--- src/rtl/vga_timing_gen.sv ---
// vga_timing_gen
//   VGA timing generator and framebuffer address sequencer for one pixel
//   clock domain. Stage 1 registers the framebuffer read strobe/address from
//   the raw h/v counters; the video outputs follow RD_LAT further enabled
//   stages so that synchronous BRAM read data lines up with de.
// Ports
//   clk, rst_n (synchronous, active-low), pix_ce (pixel clock enable)
//   hsync, vsync, de, x, y, line_start, frame_start : video timing outputs
//   fb_rd_en, fb_addr                                : framebuffer read port
module vga_timing_gen #(
  parameter int unsigned H_ACTIVE  = 800,
  parameter int unsigned H_FP      = 40,
  parameter int unsigned H_SYNC    = 128,
  parameter int unsigned H_BP      = 88,
  parameter int unsigned V_ACTIVE  = 600,
  parameter int unsigned V_FP      = 1,
  parameter int unsigned V_SYNC    = 4,
  parameter int unsigned V_BP      = 23,
  parameter int unsigned HS_POL    = 1,
  parameter int unsigned VS_POL    = 1,
  parameter int unsigned H_SHIFT   = 1,
  parameter int unsigned V_SHIFT   = 2,
  parameter int unsigned FB_STRIDE = 512,
  parameter int unsigned ADDR_W    = 16,
  parameter int unsigned RD_LAT    = 1
) (
  input  logic              clk,
  input  logic              rst_n,
  input  logic              pix_ce,
  output logic              hsync,
  output logic              vsync,
  output logic              de,
  output logic [10:0]       x,
  output logic [10:0]       y,
  output logic              line_start,
  output logic              frame_start,
  output logic              fb_rd_en,
  output logic [ADDR_W-1:0] fb_addr
);

  localparam int unsigned H_TOTAL = H_ACTIVE + H_FP + H_SYNC + H_BP;
  localparam int unsigned V_TOTAL = V_ACTIVE + V_FP + V_SYNC + V_BP;

  localparam logic [10:0] H_ACT_C  = 11'(H_ACTIVE);
  localparam logic [10:0] H_SS_C   = 11'(H_ACTIVE + H_FP);
  localparam logic [10:0] H_SE_C   = 11'(H_ACTIVE + H_FP + H_SYNC);
  localparam logic [10:0] H_LAST_C = 11'(H_TOTAL - 1);
  localparam logic [10:0] V_ACT_C  = 11'(V_ACTIVE);
  localparam logic [10:0] V_SS_C   = 11'(V_ACTIVE + V_FP);
  localparam logic [10:0] V_SE_C   = 11'(V_ACTIVE + V_FP + V_SYNC);
  localparam logic [10:0] V_LAST_C = 11'(V_TOTAL - 1);
  localparam logic [10:0] V_MASK_C = 11'((1 << V_SHIFT) - 1);

  localparam logic [ADDR_W-1:0] STRIDE_C = ADDR_W'(FB_STRIDE);

  localparam logic HS_ON = (HS_POL != 0);
  localparam logic VS_ON = (VS_POL != 0);

  // Parameter legality, checked at elaboration
  if (H_FP < 1 || H_SYNC < 1 || H_BP < 1 || V_FP < 1 || V_SYNC < 1 || V_BP < 1 ||
      H_TOTAL >= 2048 || V_TOTAL >= 2048 || RD_LAT > 4) begin : g_bad_params
    $error("vga_timing_gen: illegal timing parameters");
  end

  typedef struct packed {
    logic        hs;
    logic        vs;
    logic        de;
    logic [10:0] x;
    logic [10:0] y;
    logic        ls;
    logic        fs;
  } vid_t;

  localparam vid_t VID_IDLE = '{hs: ~HS_ON, vs: ~VS_ON, de: 1'b0, x: 11'd0, y: 11'd0,
                                ls: 1'b0, fs: 1'b0};

  logic [10:0]       hc_q, hc_d;
  logic [10:0]       vc_q, vc_d;
  logic [ADDR_W-1:0] row_base_q, row_base_d;
  logic              rd_en_q, rd_en_d;
  logic [ADDR_W-1:0] addr_q, addr_d;
  vid_t              pipe_q [RD_LAT+1];
  vid_t              pipe_d [RD_LAT+1];

  logic        h_wrap, v_wrap, act, hs_a, vs_a;
  logic [10:0] vc_inc;

  // Position decode from the raw counters
  assign h_wrap = (hc_q == H_LAST_C);
  assign v_wrap = (vc_q == V_LAST_C);
  assign vc_inc = vc_q + 11'd1;
  assign act    = (hc_q < H_ACT_C) && (vc_q < V_ACT_C);
  assign hs_a   = (hc_q >= H_SS_C) && (hc_q < H_SE_C);
  assign vs_a   = (vc_q >= V_SS_C) && (vc_q < V_SE_C);

  // Counters and fb row base; row base steps once per replicated fb row
  always_comb begin : p_count
    hc_d       = hc_q;
    vc_d       = vc_q;
    row_base_d = row_base_q;
    if (pix_ce) begin
      if (h_wrap) begin
        hc_d = 11'd0;
        if (v_wrap) begin
          vc_d       = 11'd0;
          row_base_d = '0;
        end else begin
          vc_d = vc_inc;
          if ((vc_inc < V_ACT_C) && ((vc_inc & V_MASK_C) == 11'd0)) begin
            row_base_d = row_base_q + STRIDE_C;
          end
        end
      end else begin
        hc_d = hc_q + 11'd1;
      end
    end
  end

  // Stage 1 (read port + video decode) and the RD_LAT video delay line
  always_comb begin : p_pipe
    rd_en_d = rd_en_q;
    addr_d  = addr_q;
    pipe_d  = pipe_q;
    if (pix_ce) begin
      rd_en_d = act;
      if (act) begin
        addr_d = row_base_q + ADDR_W'(hc_q >> H_SHIFT);
      end
      pipe_d[0] = '{hs: hs_a ? HS_ON : ~HS_ON,
                    vs: vs_a ? VS_ON : ~VS_ON,
                    de: act,
                    x:  act ? hc_q : 11'd0,
                    y:  act ? vc_q : 11'd0,
                    ls: (hc_q == 11'd0),
                    fs: (hc_q == 11'd0) && (vc_q == 11'd0)};
      for (int unsigned i = 1; i <= RD_LAT; i++) begin
        pipe_d[i] = pipe_q[i-1];
      end
    end
  end

  always_ff @(posedge clk) begin : p_regs
    if (!rst_n) begin
      hc_q       <= 11'd0;
      vc_q       <= 11'd0;
      row_base_q <= '0;
      rd_en_q    <= 1'b0;
      addr_q     <= '0;
      for (int unsigned i = 0; i <= RD_LAT; i++) begin
        pipe_q[i] <= VID_IDLE;
      end
    end else begin
      hc_q       <= hc_d;
      vc_q       <= vc_d;
      row_base_q <= row_base_d;
      rd_en_q    <= rd_en_d;
      addr_q     <= addr_d;
      for (int unsigned i = 0; i <= RD_LAT; i++) begin
        pipe_q[i] <= pipe_d[i];
      end
    end
  end

  assign hsync       = pipe_q[RD_LAT].hs;
  assign vsync       = pipe_q[RD_LAT].vs;
  assign de          = pipe_q[RD_LAT].de;
  assign x           = pipe_q[RD_LAT].x;
  assign y           = pipe_q[RD_LAT].y;
  assign line_start  = pipe_q[RD_LAT].ls;
  assign frame_start = pipe_q[RD_LAT].fs;
  assign fb_rd_en    = rd_en_q;
  assign fb_addr     = addr_q;

endmodule

--- config.mk ---
export PLATFORM = ihp-sg13g2
export DESIGN_NAME = vga_timing_gen
export DESIGN_NICKNAME = d
export VERILOG_FILES = /design/src/rtl/vga_timing_gen.sv
export SDC_FILE = /design/constraint.sdc
export NUM_CORES = 1
export LEC_CHECK = 0
export ABC_CLOCK_PERIOD_IN_PS = 2500
export BUFFER_PORTS_ARGS = -buffer_cell sg13g2_buf_2
export CAP_MARGIN = 20
export CORE_MARGIN = 20
export CORE_UTILIZATION = 60
export DETAILED_ROUTE_END_ITERATION = 16
export PLACE_DENSITY = 0.82
export SETUP_SLACK_MARGIN = 0.05
export SYNTH_ARGS = -nofsm -noshare
export SYNTH_HDL_FRONTEND = slang
export SYNTH_SLANG_ARGS = --single-unit
--- constraint.sdc ---
create_clock -name clk -period 2.5 [get_ports clk]
set_clock_uncertainty 0.2 [all_clocks]
set_input_delay 0.125 -clock clk [delete_from_list [all_inputs] [get_ports clk]]
set_output_delay 0.125 -clock clk [all_outputs]
set_load 0.02 [all_outputs]
==> results of run 1 <==
metal layers:
layer | wire length (um) | vias to the layer above | share of wire | GRT usage
Metal5 | 0 | - | 0 | 0
Metal4 | 377 | 0 | 0.027 | 0
Metal3 | 5339 | 93 | 0.39 | 0.1047
Metal2 | 8053 | 1620 | 0.58 | 0.2115
Metal1 | - | 1944 | - | -
state kept, by name (all words and copies together) (netlist names), 7 cells and up:
| signal | count |
|---|---|
| vc_q | 11 |
| row_base_q | 7 |
| y | 10 |
| hc_q | 11 |
| x | 10 |
| pipe_q | 25 |
| fb_addr | 16 |
cell type report:
class,count,area (um^2)
sequential,95,4654
fill,625,3727
multi-input combinational,340,3139
timing repair buffer,90,753.0
tie,97,704.0
clock buffer,17,391.9
inverter,13,70.76
clock inverter,1,5.443
cell families (layout without fill, tap and decap cells):
family / count (synthesis) / count (layout) / share of synthesized area
and+or+nand+nor: 224 / 224 / 0.2182
DFF: 95 / 95 / 0.5487
AOI/OAI and AO/OA: 89 / 89 / 0.1052
buffers and inverters: 86 / 121 / 0.07958
xor gates and xnor gates: 26 / 26 / 0.04450
other: 2 / 97 / 0.001711
muxes: 1 / 1 / 0.002139
through the flow:
step	instances	hold slack, ns
floorplan	618	0.01154
global placement	633	0.08800
detailed placement	633	0.09597
CTS	653	0.1061
global route	653	0.1220
finish	653	0.09975
where the power goes:
part | total [W] | switching (W) | internal, W
sequential | 0.00208 | 0.00000869 | 0.00207
combinational | 0.0000990 | 0.0000704 | 0.0000285
clock | 0.000839 | 0.000355 | 0.000484
path summary, 6_finish.rpt:
check / startpoint / to
worst max-delay path: hc_q[6] / row_base_q[14]
worst max register to register: hc_q[6] / row_base_q[14]
worst min-delay path: y[7] / y[7]
worst min register to register: y[7] / y[7]
synth_stat cells (4+ instances only):
cell      number
a221oi_1       5
o21ai_1       11
xnor2_1       16
nand2_1       81
nand3_1        8
inv_1         13
and4_1         4
buf_1         49
and2_1        15
buf_2         20
nor2_1        65
a21o_1         5
a21oi_1       46
nand4_1       12
nor3_1        17
dfrbpq_1      95
xor2_1        10
nand2b_1       9
a22oi_1       22
worst max-delay path, stage by stage (launching register included):
cell      delay, ns
dfrbpq_1       0.26
nor4_2         0.22
nand4_1        0.44
nor3_2         0.17
and2_1         0.12
buf_1          0.16
nand2_1        0.09
a221oi_1       0.16
==> results.md, run 1 <==
* # Max-Cap Violations at 0
* CTS Buf Count at 17
* Routed WL at 13,770 um
* DR pass1 iterations at 4
* Primary FF master, synth: dfrbpq_1
* Commonest non-fill, non-tap cells in the layout: dfrbpq_1, tiehi, nand2_1
* Reg clk slew, reported paths at 0.03 ns
* Data required, critical path at 2.49 ns
* Sequential area share after synthesis at 0.5487
* Critical Path Sink Type: flip-flop
* Pin count of the biggest net entering global routing at 17
* Share of layout cells above drive strength 1 at 0.09801
* Core Area at 0.01344 mm^2
* Postcts setup bufs at 0
* Final hold violation count at 0
* Post-route DRC at 0
* Violated checks: fanout limit
* Initial antenna violation count at 0
* Final min period at 1.976 ns
* CTS H-tree depth at 4
* DR vias at 3,657
* Total grt overflow at 0
* Routability Congestion at 0.5098
* Power, Total at 0.003021 W
* Fin crit share at 0.7904
* First-pass GRT wire length at 22,700 um
* Area leader, netlist: dfrbpq_1
* RSZ-0062 raised after global routing: no
* Vias in the first global route at 3,751
* Mapped Avg Cell Area at 16.22 um^2
* Reg2reg path depth at 7
* Root Driver: buf_4
* Worst skew pair latency at 0.34 ns
* Max-fanout violation count at 1
* Synth warnings at 1
* Die Y at 158.9 um
* Initial Utilization at 0.6309
* CTS tree: done
* Synth top area cells: dfrbpq_1, nand2_1, nor2_1
* Actual slew at the worst max-slew pin at 0.4510 ns
* DRT iter0 DRCs at 243
* Final nets at 657
* Crit start category: flip-flop
* Mapped Area at 0.008482 mm^2
* Worst-path fanout max at 8
* GRT Overall Usage at 0.07572
* Synth top area share at 0.5487
* Maximum vdd drop at 0.008950 V
* Clock Sinks at 95
* Num ports at 47
* Slew Limit Fails at 0
* Placement Cell Area at 0.009288 mm^2
* Worst setup margin at 0.5241 ns
* Hold crit path type: flip-flop to flip-flop
* Pwr dens at 310.9 mW/mm^2
* Post-DR wirelength/cell at 21.09 um
* Vias per Instance at 5.600
* Pre-CTS setup slack at 0.5464 ns
* Static leakage at 275.4 nW
* Area growth from synthesis to layout at 14.57%
* CTS max path bufs at 2
* Post-layout util at 0.7228
* WS Path Type: flip-flop to flip-flop
* Hold-fix buffers, CTS at 2
* Max transition margin at 0.8202
* Final HPWL from detailed placement at 10,480 um
* FF+latch count, synth at 95
* # Taps at 0
* Port bufs at 44
* Status: finished, violations left
* Syn Inst Count at 523
* Antenna Nets Post-Route at 0
* Final instance area at 0.009718 mm^2
* Reg-to-reg setup timing slack at 0.52 ns
* Inserted Diodes at 0
* Highest Clock Rate at 0.5061 GHz
* Finish-stage setup viols at 0
* Resized Gates After CTS at 0
* Critical path arrival at 1.97 ns
* Die Width at 158.9 um
* Setup TNS at 0 ns
* Synth cell types at 31
* Overall die area at 0.02525 mm^2
* Worst hold stages at 2
* FP Rows at 30
No activity file was read; power rests on OpenSTA's default activity.
==> run 2, diff against run 1 <==
ABC_CLOCK_PERIOD_IN_PS = 1650   (was 2500)
CORE_UTILIZATION = 53   (was 60)
PLACE_DENSITY = 0.76   (was 0.82)
clock period = 1.65 ns   (was 2.5 ns; I/O delays follow)
==> run 2 against run 1 <==
Effect of this change:
- the flow still finishes with violations (fanout limit)
- sequential share of layout area down 1.6 points
- total power increased by 52%
- non-clock buffer count is 34 higher
- sequential power grew 51%
- count of clock-buffer cells in the layout unchanged
- clock power up 53%
- worst setup slack worse by 0.41 ns
- final area is 3.6% higher
- highest routed layer unchanged
==> results.md, run 2 (synthesis results as in run 1) <==
* Hold Path Sink: fb_addr[8] (was y[7])
* Slew Limit Fails at 0 (unchanged)
* Inserted Diodes at 0 (unchanged)
* WS Path Type: flip-flop to flip-flop (unchanged)
* CTS tree: done (unchanged)
* Vias per Instance at 5.553 (was 5.600)
* Num ports at 47 (unchanged)
* Placed Cells at 654 (was 633)
* Routed WL at 13,940 um (was 13,770 um)
* Hold crit path type: flip-flop to flip-flop (unchanged)
* Reg2reg path depth at 8 (was 7)
* Final instance area at 0.01006 mm^2 (was 0.009718 mm^2)
* GRT Overall Usage at 0.06869 (was 0.07572)
* Pwr dens at 456.5 mW/mm^2 (was 310.9 mW/mm^2)
* Port bufs at 44 (unchanged)
* DR pass1 iterations at 4 (unchanged)
* First-pass GRT wire length at 22,670 um (was 22,700 um)
* Routability Congestion at 0.5129 (was 0.5098)
* Share of layout cells above drive strength 1 at 0.1208 (was 0.09801)
* Final min period at 1.533 ns (was 1.976 ns)
* Die Width at 166.5 um (was 158.9 um)
* Antenna Nets Post-Route at 0 (unchanged)
* Post-DR wirelength/cell at 20.29 um (was 21.09 um)
* Highest Clock Rate at 0.6524 GHz (was 0.5061 GHz)
* Pin count of the biggest net entering global routing at 17 (unchanged)
* Die Y at 166.5 um (was 158.9 um)
* CTS max path bufs at 2 (unchanged)
* Data required, critical path at 1.66 ns (was 2.49 ns)
* Post-route DRC at 0 (unchanged)
* CTS Buf Count at 17 (unchanged)
* Metal2 WL at 8050 um (was 8053 um)
* Area growth from synthesis to layout at 18.65% (was 14.57%)
* # Max-Cap Violations at 0 (unchanged)
* Reg clk slew, reported paths at 0.03 ns (about the same)
* Total grt overflow at 0 (unchanged)
* Reg-to-reg setup timing slack at 0.12 ns (was 0.52 ns)
* Metal3 wire length at 5559 um (was 5339 um)
* Final nets at 691 (was 657)
* Finish-stage setup viols at 0 (unchanged)
* Vias in the first global route at 3,730 (was 3,751)
* Initial Utilization at 0.5555 (was 0.6309)
* RSZ-0062 raised after global routing: yes (was no)
* Largest Register: pipe_q (unchanged)
* Worst r2r dst: vc_q[9] (was row_base_q[14])
* Max reg flops at 25 (unchanged)
* Fill count at 753 (was 625)
* Critical Path Sink Type: flip-flop (unchanged)
* Fin crit share at 0.9290 (was 0.7904)
* Final HPWL from detailed placement at 10,720 um (was 10,480 um)
* Core Area at 0.01527 mm^2 (was 0.01344 mm^2)
* Setup TNS at 0 ns (unchanged)
* Violated checks: fanout limit (unchanged)
* Actual slew at the worst max-slew pin at 0.1991 ns (was 0.4510 ns)
* # Taps at 0 (unchanged)
* Worst skew pair latency at 0.34 ns (about the same)
* Overall die area at 0.02773 mm^2 (was 0.02525 mm^2)
* Crit start category: flip-flop (unchanged)
* Critical path arrival at 1.54 ns (was 1.97 ns)
* Status: finished, violations left (unchanged)
* Final hold violation count at 0 (unchanged)
* Root Driver: buf_4 (unchanged)
* FP Rows at 32 (was 30)
* Non-Filler Instances at 687 (was 653)
* Reg-to-Reg Start: hc_q[2] (was hc_q[6])
* Max transition margin at 0.9206 (was 0.8202)
* Placement Cell Area at 0.009493 mm^2 (was 0.009288 mm^2)
* Clock Sinks at 95 (unchanged)
* Worst hold stages at 2 (unchanged)
* DRT iter0 DRCs at 200 (was 243)
* Maximum vdd drop at 0.01116 V (was 0.008950 V)
* Initial antenna violation count at 0 (unchanged)
* CTS H-tree depth at 4 (unchanged)
* Commonest non-fill, non-tap cells in the layout: dfrbpq_1, tiehi, nand2_1 (unchanged)
* Worst-path fanout max at 7 (was 8)
* Static leakage at 373.1 nW (was 275.4 nW)
* DR vias at 3,815 (was 3,657)
* Metal4 WL at 331 um (was 377 um)
* Min-Delay Startpoint: fb_addr[8] (was y[7])
* Max-fanout violation count at 1 (unchanged)
-- run 2: worst max-delay path, cell delays in order (launching register included) --
cell	delay, ns
dfrbpq_1	0.20
and4_1	0.19
nand4_1	0.11
buf_2	0.12
buf_1	0.14
buf_2	0.13
nor2_1	0.11
nand3b_1	0.11
a21oi_1	0.09
-- run 2: where the power goes --
part	internal, W	total, W	switching, W
clock network	0.000733	0.00128	0.000545
logic	0.0000514	0.000164	0.000112
registers	0.00314	0.00315	0.00000877
total	0.00393	0.00459	0.000666
-- run 2: worst max path at each step --
stage / start / end / slack, ns / cells after the start
2_1_floorplan: hc_q[6] / row_base_q[12] / 0.20 / 8
3_3_place_gp: vc_q[7] / fb_addr[12] / 0.04 / 9
3_5_place_dp: vc_q[7] / fb_addr[13] / 0.02 / 9
4_1_cts: vc_q[7] / fb_addr[13] / 0.06 / 9
5_1_grt: vc_q[7] / row_base_q[14] / 0.01 / 7
6_report: hc_q[2] / vc_q[9] / 0.12 / 8
-- run 2: metrics by stage --
stage,hold slack (ns),setup slack [ns],total power [W],utilization
global placement,0.08633,0.03733,0.003338,0.6217
global route,0.1015,0.009628,0.004716,0.6591
floorplan,-0.03096,0.2045,0.003293,-
detailed placement,0.08841,0.02347,0.003342,0.6217
finish,0.09989,0.1172,0.004594,0.6591
CTS,0.1030,0.06209,0.004614,0.6510
-- run 2: final cells by class --
| type | count | area (um^2) | share of cell area |
|---|---|---|---|
| clock buffer | 17 | 391.9 | 0.03894 |
| clock inverter | 1 | 5.443 | 0.0005408 |
| inverter | 13 | 70.76 | 0.007031 |
| multi-input combinational | 340 | 3175 | 0.3155 |
| sequential | 95 | 4654 | 0.4624 |
| tie | 97 | 704.0 | 0.06995 |
| timing repair buffer | 124 | 1063 | 0.1056 |
-- run 2: what timing repair did --
action                                 CTS  global route
setup buffers                            1            12
endpoints found under the hold margin   14             0
resized for setup                        2            11
setup endpoints to repair               21            45
hold buffers                             2             0
cloned                                   0             0
pin swaps                                1            10
-- run 2: metal layers --
metal,up-vias,track usage,share of wire
Metal5,-,0,0
Metal4,0,0.0004854,0.024
Metal3,79,0.09852,0.40
Metal2,1708,0.1862,0.58
Metal1,2028,-,-
